Note: the PDK is modified. The flow below ran on IHP SG13G2 with a modified .lib file, in which the cells' delays, pin capacitances and power were randomly rescaled. The results are therefore not those of the original IHP SG13G2. The other PDK files (.lef, .gds, wire RC) are unchanged.

==> config.mk <==
export PLATFORM = ihp-sg13g2
export DESIGN_NAME = ram_port_arbiter_flat
export DESIGN_NICKNAME = d
export VERILOG_FILES = /design/src/rtl/ram_port_arbiter_if.sv /design/src/rtl/ram_port_arbiter.sv /design/src/flat_wrapper.sv
export SDC_FILE = /design/constraint.sdc
export NUM_CORES = 1
export LEC_CHECK = 0
export ABC_AREA = 1
export BUFFER_PORTS_ARGS = -buffer_cell sg13g2_buf_2
export CAP_MARGIN = 20
export CORE_AREA = 30 30 94 97
export DETAILED_ROUTE_END_ITERATION = 8
export DIE_AREA = 0 0 124 127
export LIB_FILES = /design/modified/sg13g2_stdcell_typ_1p20V_25C.lib
export PLACE_DENSITY = 0.89
export SETUP_SLACK_MARGIN = 0.1
export SLEW_MARGIN = 20
export SYNTH_ARGS = -nofsm -noshare
export SYNTH_HDL_FRONTEND = slang
export SYNTH_SLANG_ARGS = --single-unit
==> constraint.sdc <==
create_clock -name CLK -period 0.9 [get_ports CLK]
set_input_delay 0.135 -clock CLK [delete_from_list [all_inputs] [get_ports CLK]]
set_output_delay 0.135 -clock CLK [all_outputs]
set_load 0.02 [all_outputs]
==> src/rtl/ram_port_arbiter_if.sv <==
// Two requester ports plus the single shared RAM port served by ram_port_arbiter.
// master = requesters and RAM side, slave = the arbiter.
interface ram_port_arbiter_if #(
  parameter int ADDR_W = 8,
  parameter int DATA_W = 16
);
  logic              REQ0;
  logic              WE0;
  logic [ADDR_W-1:0] ADDR0;
  logic [DATA_W-1:0] DI0;
  logic              GNT0;
  logic              VLD0;
  logic [DATA_W-1:0] DO0;

  logic              REQ1;
  logic              WE1;
  logic [ADDR_W-1:0] ADDR1;
  logic [DATA_W-1:0] DI1;
  logic              GNT1;
  logic              VLD1;
  logic [DATA_W-1:0] DO1;

  logic              RAM_EN;
  logic              RAM_WE;
  logic [ADDR_W-1:0] RAM_ADDR;
  logic [DATA_W-1:0] RAM_DI;
  logic              RAM_RST;
  logic [DATA_W-1:0] RAM_DO;

  modport master (
    output REQ0, WE0, ADDR0, DI0, REQ1, WE1, ADDR1, DI1, RAM_DO,
    input  GNT0, VLD0, DO0, GNT1, VLD1, DO1,
    input  RAM_EN, RAM_WE, RAM_ADDR, RAM_DI, RAM_RST
  );

  modport slave (
    input  REQ0, WE0, ADDR0, DI0, REQ1, WE1, ADDR1, DI1, RAM_DO,
    output GNT0, VLD0, DO0, GNT1, VLD1, DO1,
    output RAM_EN, RAM_WE, RAM_ADDR, RAM_DI, RAM_RST
  );
endinterface

==> src/rtl/ram_port_arbiter.sv <==
// Two-requester arbiter for one synchronous single-port RAM with read-data steering.
// Define RAM_PORT_ARBITER_ROUND_ROBIN_EN for round-robin with burst limit; default is fixed priority to requester 0.
module ram_port_arbiter #(
  parameter int ADDR_W    = 8,
  parameter int DATA_W    = 16,
  parameter int MAX_BURST = 4
) (
  input  logic              CLK,
  input  logic              RST,
  ram_port_arbiter_if.slave bus
);
  localparam logic [3:0] BURST_LIMIT = 4'(MAX_BURST);

  logic              gnt0;
  logic              gnt1;
  logic              any_gnt;
  logic              contended;
  logic              winner;
  logic              burst_hit;
  logic              ptr;
  logic [3:0]        burst_cnt;
  logic              last_gnt;
  logic              ram_we;
  logic [ADDR_W-1:0] ram_addr;
  logic [DATA_W-1:0] ram_di;
  logic              owner_vld_q;
  logic              owner_vld_d;
  logic              owner_id_q;
  logic              owner_id_d;

`ifdef RAM_PORT_ARBITER_ROUND_ROBIN_EN
  logic       ptr_q;
  logic       ptr_d;
  logic [3:0] burst_q;
  logic [3:0] burst_d;
  logic       last_q;
  logic       last_d;

  always_ff @(posedge CLK) begin
    if (RST) begin
      ptr_q   <= 1'b0;
      burst_q <= 4'd0;
      last_q  <= 1'b0;
    end else begin
      ptr_q   <= ptr_d;
      burst_q <= burst_d;
      last_q  <= last_d;
    end
  end

  // burst_q counts the current run of grants to last_q; 0 means the run was broken by an idle cycle
  always_comb begin
    ptr_d   = ptr_q;
    burst_d = burst_q;
    last_d  = last_q;
    if (any_gnt) begin
      last_d = gnt1;
      if (burst_q != 4'd0 && last_q == gnt1) begin
        burst_d = (burst_q == BURST_LIMIT) ? burst_q : burst_q + 4'd1;
      end else begin
        burst_d = 4'd1;
      end
      if (contended) begin
        ptr_d = ~gnt1;
      end
    end else begin
      burst_d = 4'd0;
    end
  end

  assign ptr       = ptr_q;
  assign burst_cnt = burst_q;
  assign last_gnt  = last_q;
`else
  assign ptr       = 1'b0;
  assign burst_cnt = 4'd0;
  assign last_gnt  = 1'b0;
`endif

  always_comb begin
    contended = bus.REQ0 & bus.REQ1;
    burst_hit = (burst_cnt == BURST_LIMIT) && (last_gnt == ptr);
    winner    = burst_hit ? ~ptr : ptr;
    gnt0      = 1'b0;
    gnt1      = 1'b0;
    if (!RST) begin
      if (contended) begin
        gnt0 = ~winner;
        gnt1 = winner;
      end else begin
        gnt0 = bus.REQ0;
        gnt1 = bus.REQ1;
      end
    end
    any_gnt = gnt0 | gnt1;
  end

  always_comb begin
    ram_we   = 1'b0;
    ram_addr = '0;
    ram_di   = '0;
    if (gnt0) begin
      ram_we   = bus.WE0;
      ram_addr = bus.ADDR0;
      ram_di   = bus.DI0;
    end else if (gnt1) begin
      ram_we   = bus.WE1;
      ram_addr = bus.ADDR1;
      ram_di   = bus.DI1;
    end
    owner_vld_d = any_gnt & ~ram_we;
    owner_id_d  = gnt1;
  end

  always_ff @(posedge CLK) begin
    if (RST) begin
      owner_vld_q <= 1'b0;
      owner_id_q  <= 1'b0;
    end else begin
      owner_vld_q <= owner_vld_d;
      owner_id_q  <= owner_id_d;
    end
  end

  assign bus.GNT0     = gnt0;
  assign bus.GNT1     = gnt1;
  assign bus.RAM_EN   = any_gnt;
  assign bus.RAM_WE   = ram_we;
  assign bus.RAM_ADDR = ram_addr;
  assign bus.RAM_DI   = ram_di;
  assign bus.RAM_RST  = 1'b0;
  // a read launched just before reset must not surface while reset is held
  assign bus.VLD0     = owner_vld_q & ~owner_id_q & ~RST;
  assign bus.VLD1     = owner_vld_q & owner_id_q & ~RST;
  assign bus.DO0      = bus.RAM_DO;
  assign bus.DO1      = bus.RAM_DO;
endmodule

==> src/flat_wrapper.sv <==
// flat-port wrapper written by rule: the top's interface ports become plain ports
module ram_port_arbiter_flat 
#(
  parameter int ADDR_W    = 8,
  parameter int DATA_W    = 16,
  parameter int MAX_BURST = 4
)
  (CLK, RST, bus_REQ0, bus_WE0, bus_ADDR0, bus_DI0, bus_REQ1, bus_WE1, bus_ADDR1, bus_DI1, bus_RAM_DO, bus_GNT0, bus_VLD0, bus_DO0, bus_GNT1, bus_VLD1, bus_DO1, bus_RAM_EN, bus_RAM_WE, bus_RAM_ADDR, bus_RAM_DI, bus_RAM_RST);
  ram_port_arbiter_if #(.ADDR_W(ADDR_W), .DATA_W(DATA_W)) bus_i ();
  input  logic CLK;
  input  logic RST;
  input wire logic [$bits(bus_i.REQ0)-1:0] bus_REQ0;
  input wire logic [$bits(bus_i.WE0)-1:0] bus_WE0;
  input wire logic [$bits(bus_i.ADDR0)-1:0] bus_ADDR0;
  input wire logic [$bits(bus_i.DI0)-1:0] bus_DI0;
  input wire logic [$bits(bus_i.REQ1)-1:0] bus_REQ1;
  input wire logic [$bits(bus_i.WE1)-1:0] bus_WE1;
  input wire logic [$bits(bus_i.ADDR1)-1:0] bus_ADDR1;
  input wire logic [$bits(bus_i.DI1)-1:0] bus_DI1;
  input wire logic [$bits(bus_i.RAM_DO)-1:0] bus_RAM_DO;
  output wire logic [$bits(bus_i.GNT0)-1:0] bus_GNT0;
  output wire logic [$bits(bus_i.VLD0)-1:0] bus_VLD0;
  output wire logic [$bits(bus_i.DO0)-1:0] bus_DO0;
  output wire logic [$bits(bus_i.GNT1)-1:0] bus_GNT1;
  output wire logic [$bits(bus_i.VLD1)-1:0] bus_VLD1;
  output wire logic [$bits(bus_i.DO1)-1:0] bus_DO1;
  output wire logic [$bits(bus_i.RAM_EN)-1:0] bus_RAM_EN;
  output wire logic [$bits(bus_i.RAM_WE)-1:0] bus_RAM_WE;
  output wire logic [$bits(bus_i.RAM_ADDR)-1:0] bus_RAM_ADDR;
  output wire logic [$bits(bus_i.RAM_DI)-1:0] bus_RAM_DI;
  output wire logic [$bits(bus_i.RAM_RST)-1:0] bus_RAM_RST;
  assign bus_i.REQ0 = bus_REQ0;
  assign bus_i.WE0 = bus_WE0;
  assign bus_i.ADDR0 = bus_ADDR0;
  assign bus_i.DI0 = bus_DI0;
  assign bus_i.REQ1 = bus_REQ1;
  assign bus_i.WE1 = bus_WE1;
  assign bus_i.ADDR1 = bus_ADDR1;
  assign bus_i.DI1 = bus_DI1;
  assign bus_i.RAM_DO = bus_RAM_DO;
  assign bus_GNT0 = bus_i.GNT0;
  assign bus_VLD0 = bus_i.VLD0;
  assign bus_DO0 = bus_i.DO0;
  assign bus_GNT1 = bus_i.GNT1;
  assign bus_VLD1 = bus_i.VLD1;
  assign bus_DO1 = bus_i.DO1;
  assign bus_RAM_EN = bus_i.RAM_EN;
  assign bus_RAM_WE = bus_i.RAM_WE;
  assign bus_RAM_ADDR = bus_i.RAM_ADDR;
  assign bus_RAM_DI = bus_i.RAM_DI;
  assign bus_RAM_RST = bus_i.RAM_RST;
  ram_port_arbiter #(.ADDR_W(ADDR_W), .DATA_W(DATA_W), .MAX_BURST(MAX_BURST)) u_core (.CLK(CLK), .RST(RST), .bus(bus_i));
endmodule
==> ihp-sg13g2_excerpts/config.mk <==
# Some lines of ihp-sg13g2/config.mk
# The design's config.mk overrides what is set with ?=.
export DONT_USE_CELLS += \
sg13g2_lgcp_1 \
sg13g2_sighold \
sg13g2_slgcp_1 \
sg13g2_dfrbp_2
export IO_PLACER_V ?= Metal2
export IO_PLACER_H ?= Metal3
export CORE_MARGIN ?= 17.5
export PLACE_DENSITY ?= 0.65
export MIN_ROUTING_LAYER    ?= Metal2
export MAX_ROUTING_LAYER    ?= Metal5
==> ihp-sg13g2_excerpts/tech.lef <==
# Some lines of ihp-sg13g2/lef/sg13g2_tech.lef
LAYER Metal1
  TYPE ROUTING ;
  DIRECTION HORIZONTAL ;
  PITCH 0.42 ;
  WIDTH 0.16 ;
END Metal1
LAYER Metal2
  TYPE ROUTING ;
  DIRECTION VERTICAL ;
  PITCH 0.48 ;
  WIDTH 0.20 ;
END Metal2
LAYER Metal3
  TYPE ROUTING ;
  DIRECTION HORIZONTAL ;
  PITCH 0.42 ;
  WIDTH 0.20 ;
END Metal3
LAYER Metal4
  TYPE ROUTING ;
  DIRECTION VERTICAL ;
  PITCH 0.48 ;
  WIDTH 0.20 ;
END Metal4
LAYER Metal5
  TYPE ROUTING ;
  DIRECTION HORIZONTAL ;
  PITCH 0.42 ;
  WIDTH 0.20 ;
END Metal5
# Some lines of ihp-sg13g2/lef/sg13g2_stdcell.lef
SITE CoreSite
  CLASS CORE ;
  SIZE 0.48 BY 3.78 ;
END CoreSite
==> ihp-sg13g2_excerpts/setRC.tcl <==
# Some lines of ihp-sg13g2/setRC.tcl
# Resistance in kohm and capacitance in pF, per um of wire. Final timing uses extracted values instead.
set_layer_rc -layer Metal2 -resistance 2.53519E-03 -capacitance 1.69121E-04
set_layer_rc -layer Metal3 -resistance 1.54329E-03 -capacitance 1.82832E-04
set_layer_rc -layer Metal4 -resistance 6.31424E-04 -capacitance 1.66454E-04
set_layer_rc -layer Metal5 -resistance 6.84051E-04 -capacitance 8.57431E-05
set_wire_rc -signal -resistance 2.07259E-03 -capacitance 1.73072E-04
set_wire_rc -clock -resistance 2.48603E-03 -capacitance 1.44812E-04
==> ihp-sg13g2_excerpts/modified/cells.lib <==
/* modified .lib (not the original values) */
/* Excerpt of the modified library that the flow read. Cells: for some kinds of gate, the type with
   the most total area after synthesis (run 1). It also covers part of the worst setup path after
   layout (run 1). Delay tables are given for some arcs of that path, cut to the rows and columns
   near its slews and loads. The other tables are samples, cut to their first index points.
   Everything else is left out. */
/* /design/modified/sg13g2_stdcell_typ_1p20V_25C.lib (modified) */
library (sg13g2_stdcell_typ_1p20V_25C) {
  delay_model : table_lookup;
  capacitive_load_unit (1,pf);
  leakage_power_unit : "1pW";
  time_unit : "1ns";
  voltage_unit : "1V";
  nom_voltage : 1.2;
  power_lut_template (POWER_7x7ds1) {
    variable_1 : input_transition_time;
    variable_2 : total_output_net_capacitance;
  }
  lu_table_template (TIMING_DELAY_7x7ds1) {
    variable_1 : input_net_transition;
    variable_2 : total_output_net_capacitance;
  }
  cell (sg13g2_a21o_1) {
    area : 12.7008;
    cell_leakage_power : 270.686;
    pin (X) {
      direction : "output";
      function : "((A1*A2)+B1)";
      timing () {
        related_pin : "A1";
        timing_sense : positive_unate;
        timing_type : combinational;
        cell_rise (TIMING_DELAY_7x7ds1) {
          index_1 ("0.0186, 0.0966, 0.174");
          index_2 ("0.001, 0.0234, 0.039");
          values ( \
            "0.0904609, 0.169635, 0.21893", \
            "0.13064, 0.209954, 0.259225", \
            "0.159115, 0.239687, 0.288996" \
          );
        }
      }
      internal_power () {
        related_pin : "B1";
        rise_power (POWER_7x7ds1) {
          index_1 ("0.0186, 0.0966, 0.174");
          index_2 ("0.001, 0.0234");
          values ( \
            "0.00632544, 0.0067466", \
            "0.0059651, 0.00632254", \
            "0.00597227, 0.00621031" \
          );
        }
      }
    }
    pin (A1) {
      direction : "input";
      capacitance : 0.00250017;
    }
    pin (A2) {
      direction : "input";
      capacitance : 0.00258275;
    }
    pin (B1) {
      direction : "input";
      capacitance : 0.0024211;
    }
  }
  cell (sg13g2_and3_1) {
    area : 12.7008;
    cell_leakage_power : 221.46;
    pin (X) {
      direction : "output";
      function : "(A*B*C)";
      timing () {
        related_pin : "A";
        timing_sense : positive_unate;
        timing_type : combinational;
        cell_rise (TIMING_DELAY_7x7ds1) {
          index_1 ("0.0186, 0.0966, 0.174");
          index_2 ("0.001, 0.0234, 0.039");
          values ( \
            "0.124063, 0.228401, 0.28907", \
            "0.167946, 0.272989, 0.334055", \
            "0.199892, 0.307053, 0.368149" \
          );
        }
      }
    }
    pin (A) {
      direction : "input";
      capacitance : 0.00289072;
    }
    pin (B) {
      direction : "input";
      capacitance : 0.00286643;
    }
    pin (C) {
      direction : "input";
      capacitance : 0.00287563;
    }
  }
  cell (sg13g2_buf_1) {
    area : 7.2576;
    cell_leakage_power : 135.69;
    pin (X) {
      direction : "output";
      function : "A";
      internal_power () {
        related_pin : "A";
        rise_power (POWER_7x7ds1) {
          index_1 ("0.0186, 0.0966");
          index_2 ("0.001, 0.0234");
          values ( \
            "0.00514298, 0.00551198", \
            "0.00489874, 0.0052012" \
          );
        }
      }
    }
    pin (A) {
      direction : "input";
      capacitance : 0.00224076;
    }
  }
  cell (sg13g2_buf_16) {
    area : 45.36;
    pin (X) {
      direction : "output";
      function : "A";
      timing () {
        related_pin : "A";
        timing_sense : positive_unate;
        timing_type : combinational;
        cell_fall (TIMING_DELAY_7x7ds1) {
          index_1 ("0.0186, 0.0966, 0.174");
          index_2 ("0.001, 0.3744, 0.624");
          values ( \
            "0.107309, 0.220252, 0.28103", \
            "0.170267, 0.28541, 0.346038", \
            "0.212068, 0.330682, 0.391515" \
          );
        }
      }
    }
    pin (A) {
      direction : "input";
      capacitance : 0.0168794;
    }
  }
  cell (sg13g2_dfrbpq_1) {
    area : 48.9888;
    cell_leakage_power : 837.246;
    pin (Q) {
      direction : "output";
      function : "IQ";
      timing () {
        related_pin : "CLK";
        timing_sense : non_unate;
        timing_type : rising_edge;
        cell_rise (TIMING_DELAY_7x7ds1) {
          index_1 ("0.0186, 0.0966, 0.174");
          index_2 ("0.001, 0.0234, 0.039");
          values ( \
            "0.232905, 0.330118, 0.394659", \
            "0.288886, 0.386956, 0.45167", \
            "0.327132, 0.425023, 0.48972" \
          );
        }
      }
    }
    pin (CLK) {
      direction : "input";
      capacitance : 0.00315744;
    }
    pin (D) {
      direction : "input";
      capacitance : 0.00161837;
    }
    pin (RESET_B) {
      direction : "input";
      capacitance : 0.00579879;
    }
    ff (IQ,IQN) {
      clear : "RESET_B'";
      clocked_on : "CLK";
      next_state : "D";
    }
  }
  cell (sg13g2_inv_1) {
    area : 5.4432;
    cell_leakage_power : 103.955;
    pin (Y) {
      direction : "output";
      function : "!(A)";
    }
    pin (A) {
      direction : "input";
      capacitance : 0.00309685;
    }
  }
  cell (sg13g2_inv_8) {
    area : 18.144;
    pin (Y) {
      direction : "output";
      function : "!(A)";
      timing () {
        related_pin : "A";
        timing_sense : negative_unate;
        timing_type : combinational;
        cell_rise (TIMING_DELAY_7x7ds1) {
          index_1 ("0.0186, 0.0966");
          index_2 ("0.001, 0.1872");
          values ( \
            "0.0192714, 0.0998609", \
            "0.0354585, 0.149878" \
          );
        }
      }
    }
    pin (A) {
      direction : "input";
      capacitance : 0.0242468;
    }
  }
  cell (sg13g2_nand2_2) {
    area : 10.8864;
    cell_leakage_power : 374.186;
    pin (Y) {
      direction : "output";
      function : "!(A*B)";
      timing () {
        related_pin : "A";
        timing_sense : negative_unate;
        timing_type : combinational;
        cell_fall (TIMING_DELAY_7x7ds1) {
          index_1 ("0.0186, 0.0966");
          index_2 ("0.001, 0.0468, 0.078");
          values ( \
            "0.0377522, 0.174742, 0.26518", \
            "0.0661833, 0.231044, 0.32258" \
          );
        }
      }
    }
    pin (A) {
      direction : "input";
      capacitance : 0.00547979;
    }
    pin (B) {
      direction : "input";
      capacitance : 0.00559887;
    }
  }
  cell (sg13g2_nor2_2) {
    area : 10.8864;
    pin (Y) {
      direction : "output";
      function : "!(A+B)";
      timing () {
        related_pin : "B";
        timing_sense : negative_unate;
        timing_type : combinational;
        cell_rise (TIMING_DELAY_7x7ds1) {
          index_1 ("0.0186, 0.0966");
          index_2 ("0.0234, 0.039, 0.0648");
          values ( \
            "0.140037, 0.204415, 0.309863", \
            "0.187871, 0.253694, 0.359881" \
          );
        }
      }
    }
    pin (A) {
      direction : "input";
      capacitance : 0.00470069;
    }
    pin (B) {
      direction : "input";
      capacitance : 0.0045395;
    }
  }
  cell (sg13g2_nor2b_1) {
    area : 9.072;
    cell_leakage_power : 143.284;
    pin (Y) {
      direction : "output";
      function : "!(A+!B_N)";
      internal_power () {
        related_pin : "B_N";
        rise_power (POWER_7x7ds1) {
          index_1 ("0.0186, 0.0966, 0.174");
          index_2 ("0.001, 0.0234, 0.039");
          values ( \
            "0.00419121, 0.00435187, 0.0043404", \
            "0.0040955, 0.00430116, 0.00439115", \
            "0.00406347, 0.00425236, 0.00425892" \
          );
        }
      }
    }
    pin (A) {
      direction : "input";
      capacitance : 0.00236802;
    }
    pin (B_N) {
      direction : "input";
      capacitance : 0.0018354;
    }
  }
  cell (sg13g2_or2_1) {
    area : 9.072;
    cell_leakage_power : 132.129;
    pin (X) {
      direction : "output";
      function : "(A+B)";
      timing () {
        related_pin : "A";
        timing_sense : positive_unate;
        timing_type : combinational;
        cell_rise (TIMING_DELAY_7x7ds1) {
          index_1 ("0.0186, 0.0966, 0.174");
          index_2 ("0.001, 0.0234");
          values ( \
            "0.0687674, 0.149256", \
            "0.114107, 0.195234", \
            "0.143346, 0.225534" \
          );
        }
      }
    }
    pin (A) {
      direction : "input";
      capacitance : 0.00251812;
    }
    pin (B) {
      direction : "input";
      capacitance : 0.00234306;
    }
  }
  cell (sg13g2_tiehi) {
    area : 7.2576;
    cell_leakage_power : 130.649;
    pin (L_HI) {
      direction : "output";
      function : "1";
    }
  }
}
# results with the modified .lib
; ---- Use of the excerpt's cells after synthesis (run 1)
[synth_cell_usage]
columns = cell_type, count, total_area_um2
row1 = a21o_1, 24, 304.8
row2 = buf_1, 33, 239.5
row3 = nor2b_1, 25, 226.8
row4 = dfrbpq_1, 2, 98.0
row5 = inv_1, 6, 32.7
row6 = nand2_2, 2, 21.8
row7 = and3_1, 1, 12.7
row8 = nor2_2, 1, 10.9
row9 = or2_1, 1, 9.1
row10 = tiehi, 1, 7.3
row11 = other types (7), 11, 127.0
row12 = all cells, 107, 1090.5

; ---- Worst setup path after layout (run 1), arc by arc
; With extracted wires. A load is pins plus wire; the timer also models wire resistance, so a delay can differ from the table's value at that load.
[layout_path_start]
path_kind = input -> output
port_arrival_ns = 0.1350
[layout_path_arcs]
columns = cell_type, pins, edge_in_out, wire_delay_in_ns, in_slew_ns, load_cap_pF, arc_delay_ns, out_arrival_ns
row1 = buf_16, A to X, fall to fall, 0.0003, 0.0005, 0.0295, 0.1012, 0.2365
row2 = inv_8, A to Y, fall to rise, 0.0004, 0.0352, 0.0198, 0.0315, 0.2684
row3 = nand2_2, A to Y, rise to fall, 0.0003, 0.0239, 0.0086, 0.0628, 0.3314
row4 = nor2_2, B to Y, fall to rise, 0.0001, 0.0509, 0.0355, 0.2098, 0.5413
row5 = buf_8, A to X, rise to rise, 0.0007, 0.2264, 0.0337, 0.2445, 0.7865
row6 = buf_1, A to X, rise to rise, 0.0006, 0.0656, 0.0123, 0.1750, 0.9621
row7 = buf_8, A to X, rise to rise, 0.0002, 0.1004, 0.0246, 0.1772, 1.1394
[layout_path_end]
arrival_ns = 1.1398
t_required_ns = 0.7650
setup_slack_ns = -0.3748

# results with the modified .lib
==> results of run 1 <==
-- through the flow --
| stage | cell area (um2) | utilization (%) | instances |
|---|---|---|---|
| after floorplan | 1100 | - | 108 |
| after global placement | 1680 | 41.3 | 169 |
| after detailed placement | 1680 | 41.3 | 169 |
| after CTS | 2340 | 57.4 | 177 |
| after global routing | 2450 | 60.2 | 178 |
| final | 2450 | 60.2 | 178 |
-- synth_stat cells --
master	number	share of area (%)
a21o_1	24	28
a21oi_1	1	0.83
and3_1	1	1.2
buf_1	33	22
buf_2	2	1.7
buf_8	2	4.3
dfrbpq_1	2	9.0
inv_1	6	3.0
inv_4	1	1.0
nand2_2	2	2.0
nor2_1	1	0.67
nor2_2	1	1.0
nor2b_1	25	21
nor3_1	3	2.5
or2_1	1	0.83
tiehi	1	0.67
tielo	1	0.67
-- placed cells by master (no fill, tap or decap) --
master / count
a21oi_2: 1
a21o_1: 24
inv_1: 4
nor3_2: 1
dfrbpq_1: 2
nor2_1: 1
inv_4: 2
nor3_1: 2
buf_16: 4
tiehi: 2
buf_2: 58
buf_8: 36
or2_1: 1
nor2_2: 1
and3_1: 1
nor2b_2: 2
nand2_2: 2
nor2b_1: 23
tielo: 1
inv_8: 1
buf_1: 9
-- final cells by class --
type / instances / area (um2)
repair buffers: 104 / 1590
inverters: 7 / 61.7
flip-flops and latches: 2 / 98.0
clock buffers: 3 / 27.2
tie cells: 3 / 21.8
multi-input cells: 59 / 650
fillers: 214 / 1620
-- state kept, by name, indices dropped and copies added (netlist names) --
name,flops
u_core.owner_id_q,1
u_core.owner_vld_q,1
-- timing repair --
item,CTS,global route
resized for setup,48,13
pin swaps,7,7
setup buffers,8,1
cloned,0,0
setup endpoints to repair,31,31
-- path summary, 6_finish.rpt --
path	from	end	slack, ns
max	RST	bus_GNT1	-0.37
min	bus_RAM_DO[6]	bus_DO0[6]	0.27
-- routing by layer --
layer   wire [um]  global-route usage [%]
Metal2       3080                    11.2
Metal3       2720                    7.97
Metal5          0                       0
Metal4          3                  0.0592
-- critical path, delay by kind of cell --
kind	cells	cell delay, ns
buffers and inverters	5	0.72
AND/OR/NAND/NOR	2	0.27
-- cell families after synthesis --
kind of cell           Yosys count
buffers and inverters           44
AND/OR/NAND/NOR                 34
AO/OA/AOI/OAI                   25
flip-flops                       2
other                            2
-- power by group through the flow --
stage,registers (uW),logic (uW),clock network [uW]
global placement,87.3,269,0
global route,86.5,460,95.1
detailed placement,87.4,275,0
floorplan,87.1,203,0
finish,86.6,438,86.2
CTS,86.6,411,89.0
==> results.txt, run 1 <==
status = complete, but fails checks
failing checks = setup timing
YS warnings = 1
Total GRT Usage = 4.72%
Design Power = 610 uW
crit-path cells = buf_16 > inv_8 > nand2_2 > nor2_2 > buf_8 > buf_1 > buf_8
nets = 250
Slew HR = 91.0%
Antenna Cells = 0
Clock Path Buffers = 2
switching fraction of total power = 31.0%
Worst Path Arrival = 1.14 ns
CP max-delay cell = buf_8
Pins Over Slew Limit = 0
final period utilization = 142%
Clock Sinks = 2
GPL Wtd Cong = 0.606
initial core utilization = 26.8%
Die Ht = 127 um
Lkg Pwr = 0.261 uW
Clk pwr share = 14.1%
Site Rows = 17
Cells after Synth = 107
Worst Path Class, Setup = in2out
grt ovf = 0
Final WS setup = -0.375 ns
DIE AREA = 15,700 um2
Final setup violation count = 31
HPWL Detailed = 4760 um
Tap Cells = 0
drt first pass iters = 4
Seq/Total Area, Yosys = 8.99%
largest family of logic cells by synthesized area = buffers and inverters
max-fanout violation count = 0
global-route wire length before repair = 7460 um
most used cell, CP = buf_8
setup_tns = -9.02 ns
compound-cell area share of the yosys netlist = 28.8%
max incr delay on CP = 0.24 ns
maximum vdd drop = 0.000741 V
via count = 839
combinational power share = 71.7%
RSZ-0062 raised after global routing = yes
Worst Tran Pin Value = 0.226 ns
Int Pwr = 421 uW
largest net degree at the start of global routing = 9
worst-path fanout max = 8
XOR/XNOR share of the synthesized area = 0%
share of layout cells above drive strength 1 = 60.7%
routed vias/inst = 4.71
Die W = 124 um
Final min period = 1.27 ns
PwrDens = 249 nW/um2
Setup WS pre-CTS = -0.491 ns
DRC viols = 0
# port buffers = 83
cts bufs inserted = 3
post-synthesis mux area share = 0%
initial antenna violation count = 0
H-tree depth = 1
Req. time, crit path = 0.76 ns
mean post-synth cell area = 10.2 um2
simple-gate share of the synthesized area = 29.0%
vias in the first global route = 857
worst hold path cell count = 0
Core ar. = 4070 um2
Final Hold Fails = 0
startpoint types = input pin
Seq pwr share = 14.2%
post-route ant nets = 0
Setup crit end kind = primary output
I/O pin total = 133
Switch Pwr = 189 uW
Starting DRT DRC Count = 26
post-synth cell types = 17
final hold slack = 0.270 ns
area growth from synthesis to layout = 125%
fmax = 784 MHz
Post-Route WL = 5810 um
Synth Register Bits = 2
WL/cell = 32.6 um
HP Class = in2out
CTS root buf = buf_2
Post-Syn Area = 1090 um2
TritonCTS clock tree = built
hold-fix buffers at CTS = 0
# Max-Cap Violations = 0
(Power assumes the default switching activity.)
==> inputs of run 2 (changes only) <==
--- a/config.mk
+++ b/config.mk
@@ -12,6 +12,7 @@
 export DETAILED_ROUTE_END_ITERATION = 8
 export DIE_AREA = 0 0 124 127
 export LIB_FILES = /design/modified/sg13g2_stdcell_typ_1p20V_25C.lib
+export MAX_ROUTING_LAYER = Metal4
 export PLACE_DENSITY = 0.89
 export SETUP_SLACK_MARGIN = 0.1
 export SLEW_MARGIN = 20
# results with the modified .lib
==> results.txt, run 2 (synthesized netlist as in run 1, its figures left out) <==
TritonCTS clock tree = built (unchanged)
Lkg Pwr = 0.261 uW (unchanged)
area growth from synthesis to layout = 125% (unchanged)
via count = 829 (was 839)
Die Ht = 127 um (unchanged)
hold-fix buffers at CTS = 0 (unchanged)
initial antenna violation count = 0 (unchanged)
cts bufs inserted = 3 (unchanged)
Worst Path Arrival = 1.14 ns (about the same)
nets = 250 (unchanged)
global-route wire length before repair = 7500 um (was 7460 um)
Clock Path Buffers = 2 (unchanged)
# port buffers = 83 (unchanged)
Tap Cells = 0 (unchanged)
WL Metal4 = 13 um (was 3 um)
Post-Route WL = 5810 um (about the same)
CTS root buf = buf_2 (unchanged)
drt first pass iters = 4 (unchanged)
HPWL Detailed = 4760 um (unchanged)
fmax = 786 MHz (was 784 MHz)
Util after Layout = 60.2% (unchanged)
H-tree depth = 1 (unchanged)
failing checks = setup timing (unchanged)
final period utilization = 141% (was 142%)
startpoint types = input pin (unchanged)
I/O pin total = 133 (unchanged)
commonest non-fill, non-tap cell in the layout = buf_2 (unchanged)
Slew HR = 91.2% (was 91.0%)
routed vias/inst = 4.66 (was 4.71)
worst-path fanout max = 8 (unchanged)
Pins Over Slew Limit = 0 (unchanged)
HP Class = in2out (unchanged)
max-fanout violation count = 0 (unchanged)
grt ovf = 0 (unchanged)
share of layout cells above drive strength 1 = 60.7% (unchanged)
Setup WS pre-CTS = -0.491 ns (unchanged)
Final Hold Fails = 0 (unchanged)
largest net degree at the start of global routing = 9 (unchanged)
Inst Count DP = 169 (unchanged)
RSZ-0062 raised after global routing = yes (unchanged)
most frequent cells in the layout = buf_2, buf_8, a21o_1 (unchanged)
Final setup violation count = 31 (unchanged)
WL/cell = 32.7 um (was 32.6 um)
vias in the first global route = 853 (was 857)
Clock Sinks = 2 (unchanged)
# Max-Cap Violations = 0 (unchanged)
Site Rows = 17 (unchanged)
Setup crit end kind = primary output (unchanged)
post-route ant nets = 0 (unchanged)
GPL Wtd Cong = 0.763 (was 0.606)
PwrDens = 249 nW/um2 (about the same)
Die W = 124 um (unchanged)
maximum vdd drop = 0.000742 V (was 0.000741 V)
Antenna Cells = 0 (unchanged)
Worst Tran Pin Value = 0.222 ns (was 0.226 ns)
DIE AREA = 15,700 um2 (unchanged)
Final min period = 1.27 ns (about the same)
final hold slack = 0.270 ns (unchanged)
Final WS setup = -0.373 ns (was -0.375 ns)
Starting DRT DRC Count = 28 (was 26)
Design Power = 610 uW (about the same)
Metal2 wire length = 3100 um (was 3080 um)
DRC viols = 0 (unchanged)
status = complete, but fails checks (unchanged)
initial core utilization = 26.8% (unchanged)
Regs by FF count = u_core.owner_id_q (1), u_core.owner_vld_q (1) (unchanged)
Req. time, crit path = 0.76 ns (about the same)
Metal3 wire length = 2700 um (was 2720 um)
Total GRT Usage = 6.57% (was 4.72%)
Non-Filler Instances = 178 (unchanged)
Worst Path Class, Setup = in2out (unchanged)
Core ar. = 4070 um2 (unchanged)
[run 2: final cells by class]
type	instances	area (um2)
repair buffers	104	1590
inverters	7	61.7
fillers	214	1620
clock buffers	3	27.2
tie cells	3	21.8
flip-flops and latches	2	98.0
multi-input cells	59	650
[run 2: per-stage QoR]
| stage | instance area [um2] | setup TNS, ns |
|---|---|---|
| after floorplan | 1100 | -0.983 |
| after global placement | 1680 | -9.82 |
| after detailed placement | 1680 | -10.84 |
| after CTS | 2340 | -9.35 |
| after global routing | 2450 | -11.34 |
| final | 2450 | -9.00 |
[run 2: final timing paths]
check,startpoint,end,cells past startpoint
min,bus_RAM_DO[6],bus_DO0[6],0
max,RST,bus_GNT1,7
[run 2: per-layer routing]
metal	part of all wire [%]	up-vias	GRT usage, %
Metal2	53	376	11.3
Metal4	0.22	0	0.0592
Metal3	46	6	7.93
Metal5	0	-	-
Metal1	-	447	-
[run 2: power by group]
part | switching (uW) | total [uW] | internal, uW
clock | 27.9 | 85.9 | 57.8
combinational | 160 | 438 | 278
sequential | 1.50 | 86.6 | 85.1
[run 2: timing repair]
item | in CTS | in global routing
endpoints found under the setup margin | 31 | 31
pin swaps | 7 | 7
endpoints found under the hold margin | 0 | 0
resized for setup | 48 | 13
setup buffers | 8 | 1
[run 2: worst max-delay path, cell delays in order]
cell	delay (ns)
buf_16	0.10
inv_8	0.03
nand2_2	0.06
nor2_2	0.21
buf_8	0.24
buf_1	0.17
buf_8	0.18
==> inputs of run 3 (changes only) <==
--- a/config.mk
+++ b/config.mk
@@ -8,13 +8,16 @@
 export ABC_AREA = 1
 export BUFFER_PORTS_ARGS = -buffer_cell sg13g2_buf_2
 export CAP_MARGIN = 20
-export CORE_AREA = 30 30 94 97
+export CELL_PAD_IN_SITES_DETAIL_PLACEMENT = 0
+export CELL_PAD_IN_SITES_GLOBAL_PLACEMENT = 1
+export CORE_AREA = 30 30 101 132
 export DETAILED_ROUTE_END_ITERATION = 8
-export DIE_AREA = 0 0 124 127
+export DIE_AREA = 0 0 131 162
 export LIB_FILES = /design/modified/sg13g2_stdcell_typ_1p20V_25C.lib
 export MAX_ROUTING_LAYER = Metal4
-export PLACE_DENSITY = 0.89
+export PLACE_DENSITY = 0.92
 export SETUP_SLACK_MARGIN = 0.1
+export SKIP_LAST_GASP = 1
 export SLEW_MARGIN = 20
 export SYNTH_ARGS = -nofsm -noshare
 export SYNTH_HDL_FRONTEND = slang
# results with the modified .lib
==> results.txt, run 3 (synthesized netlist as in run 1, its figures left out) <==
status = complete, but fails checks (unchanged)
failing checks = setup timing (unchanged)
Total GRT Usage = 5.12% (was 6.57%)
final period utilization = 142% (was 141%)
DRC viols = 0 (unchanged)
WHS Endpoint = u_core.owner_id_q (was bus_DO0[6])
Final WS setup = -0.374 ns (was -0.373 ns)
maximum vdd drop = 0.000758 V (was 0.000742 V)
post-route ant nets = 0 (unchanged)
Final min period = 1.27 ns (about the same)
Worst Path Arrival = 1.14 ns (about the same)
cts bufs inserted = 3 (unchanged)
grt ovf = 0 (unchanged)
Starting DRT DRC Count = 25 (was 28)
WL/cell = 33.7 um (was 32.7 um)
# port buffers = 83 (unchanged)
RSZ-0062 raised after global routing = yes (unchanged)
startpoint types = input pin (unchanged)
Regs by FF count = u_core.owner_id_q (1), u_core.owner_vld_q (1) (unchanged)
PwrDens = 274 nW/um2 (was 249 nW/um2)
max-fanout violation count = 0 (unchanged)
TritonCTS clock tree = built (unchanged)
Inst Count DP = 170 (was 169)
Final setup violation count = 31 (unchanged)
Post-Route WL = 6030 um (was 5810 um)
Int Pwr = 461 uW (was 421 uW)
HPWL Detailed = 4740 um (was 4760 um)
share of layout cells above drive strength 1 = 58.1% (was 60.7%)
commonest non-fill, non-tap cell in the layout = buf_2 (unchanged)
initial core utilization = 15.7% (was 26.8%)
Non-Filler Instances = 179 (was 178)
fmax = 785 MHz (was 786 MHz)
Clock Path Buffers = 2 (unchanged)
Util after Layout = 34.9% (was 60.2%)
drt first pass iters = 4 (unchanged)
global-route wire length before repair = 8040 um (was 7500 um)
Pins Over Slew Limit = 0 (unchanged)
worst hold path cell count = 4 (was 0)
H-tree depth = 1 (unchanged)
Lkg Pwr = 0.651 uW (was 0.261 uW)
Clock Sinks = 2 (unchanged)
switching fraction of total power = 30.4% (was 31.0%)
GPL Wtd Cong = 0.743 (was 0.763)
Hold Crit Start = bus_REQ1 (was bus_RAM_DO[6])
hold-fix buffers at CTS = 0 (unchanged)
worst-path fanout max = 5 (was 8)
final hold slack = 0.250 ns (was 0.270 ns)
Switch Pwr = 201 uW (was 189 uW)
Seq pwr share = 13.1% (was 14.2%)
Die Ht = 162 um (was 127 um)
CTS root buf = buf_4 (was buf_2)
nets = 251 (was 250)
HP Class = in2reg (was in2out)
Worst Path Class, Setup = in2out (unchanged)
initial antenna violation count = 0 (unchanged)
area growth from synthesis to layout = 122% (was 125%)
Slew HR = 89.8% (was 91.2%)
Site Rows = 26 (was 17)
Worst Tran Pin Value = 0.256 ns (was 0.222 ns)
Tap Cells = 0 (unchanged)
Clk pwr share = 22.8% (was 14.1%)
Setup crit end kind = primary output (unchanged)
# Max-Cap Violations = 0 (unchanged)
via count = 850 (was 829)
most frequent cells in the layout = buf_2, buf_8, nor2b_1 (was buf_2, buf_8, a21o_1)
vias in the first global route = 921 (was 853)
Antenna Cells = 0 (unchanged)
I/O pin total = 133 (unchanged)
Final Hold Fails = 0 (unchanged)
combinational power share = 64.2% (was 71.7%)
Req. time, crit path = 0.76 ns (about the same)
routed vias/inst = 4.75 (was 4.66)
Core ar. = 6930 um2 (was 4070 um2)
Worst-path clk slew = 0.05 ns
Worst Setup SP = RST (unchanged)
Die W = 131 um (was 124 um)
DIE AREA = 21,200 um2 (was 15,700 um2)
largest net degree at the start of global routing = 9 (unchanged)
[run 3: changes by cell type in the layout (fill, tap and decap cells not counted)]
cell | before | now
nor2b_1 | 23 | 25
buf_1 | 9 | 13
inv_4 | 2 | 1
buf_8 | 36 | 35
buf_16 | 4 | 3
buf_4 | 0 | 4
nor2b_2 | 2 | 0
buf_2 | 58 | 53
nor3_2 | 1 | 2
inv_2 | 0 | 1
nor3_1 | 2 | 1
[run 3: layout make-up]
type | count | area, um2
clock buffers | 3 | 43.5
inverters | 7 | 58.1
repair buffers | 105 | 1550
tie cells | 3 | 21.8
fillers | 467 | 4510
multi-input cells | 59 | 650
flip-flops and latches | 2 | 98.0
[run 3: layer usage]
metal   share of wire, %  GRT usage, %  up-vias  wire length (um)
Metal1                 -             -      448                 -
Metal2                46          7.95      387              2780
Metal3                53          6.82       15              3180
Metal4               1.1        0.0650        0                65
Metal5                 0             -        -                 0
[run 3: worst max-delay path by stage]
| stage | cells after the start | to | slack [ns] |
|---|---|---|---|
| after floorplan | 5 | bus_RAM_DI[11] | -0.06 |
| after global placement | 7 | bus_RAM_ADDR[1] | -0.40 |
| after detailed placement | 7 | bus_RAM_ADDR[4] | -0.45 |
| after CTS | 7 | bus_RAM_ADDR[0] | -0.41 |
| after global routing | 7 | bus_RAM_ADDR[0] | -0.48 |
| final | 7 | bus_RAM_ADDR[0] | -0.37 |
[run 3: critical path: stages]
cell and delay [ns]:
buf_16 0.10, inv_8 0.03, nand2_2 0.06, nor2_2 0.23, buf_1 0.26, a21o_1 0.17, buf_8 0.15
[run 3: per-stage QoR]
stage	area [um2]	setup WS, ns	TNS (ns)	power [uW]
6_report	2420	-0.374	-9.25	663
5_1_grt	2420	-0.476	-11.78	695
4_1_cts	2360	-0.411	-10.34	641
3_5_place_dp	1680	-0.446	-11.13	360
3_3_place_gp	1680	-0.404	-10.35	358
2_1_floorplan	1100	-0.0642	-0.983	290
[run 3: timing repair]
item	in CTS	in global routing
setup buffers	7	2
resized for setup	47	9
pin swaps	5	4
setup endpoints to repair	31	32
[run 3: power by group through the flow]
stage          sequential, uW  combinational [uW]  clock, uW
6_report                 86.7                 426        151
5_1_grt                  87.0                 450        158
4_1_cts                  86.7                 411        144
3_5_place_dp             87.5                 273          0
3_3_place_gp             87.2                 271          0
2_1_floorplan            87.1                 203          0
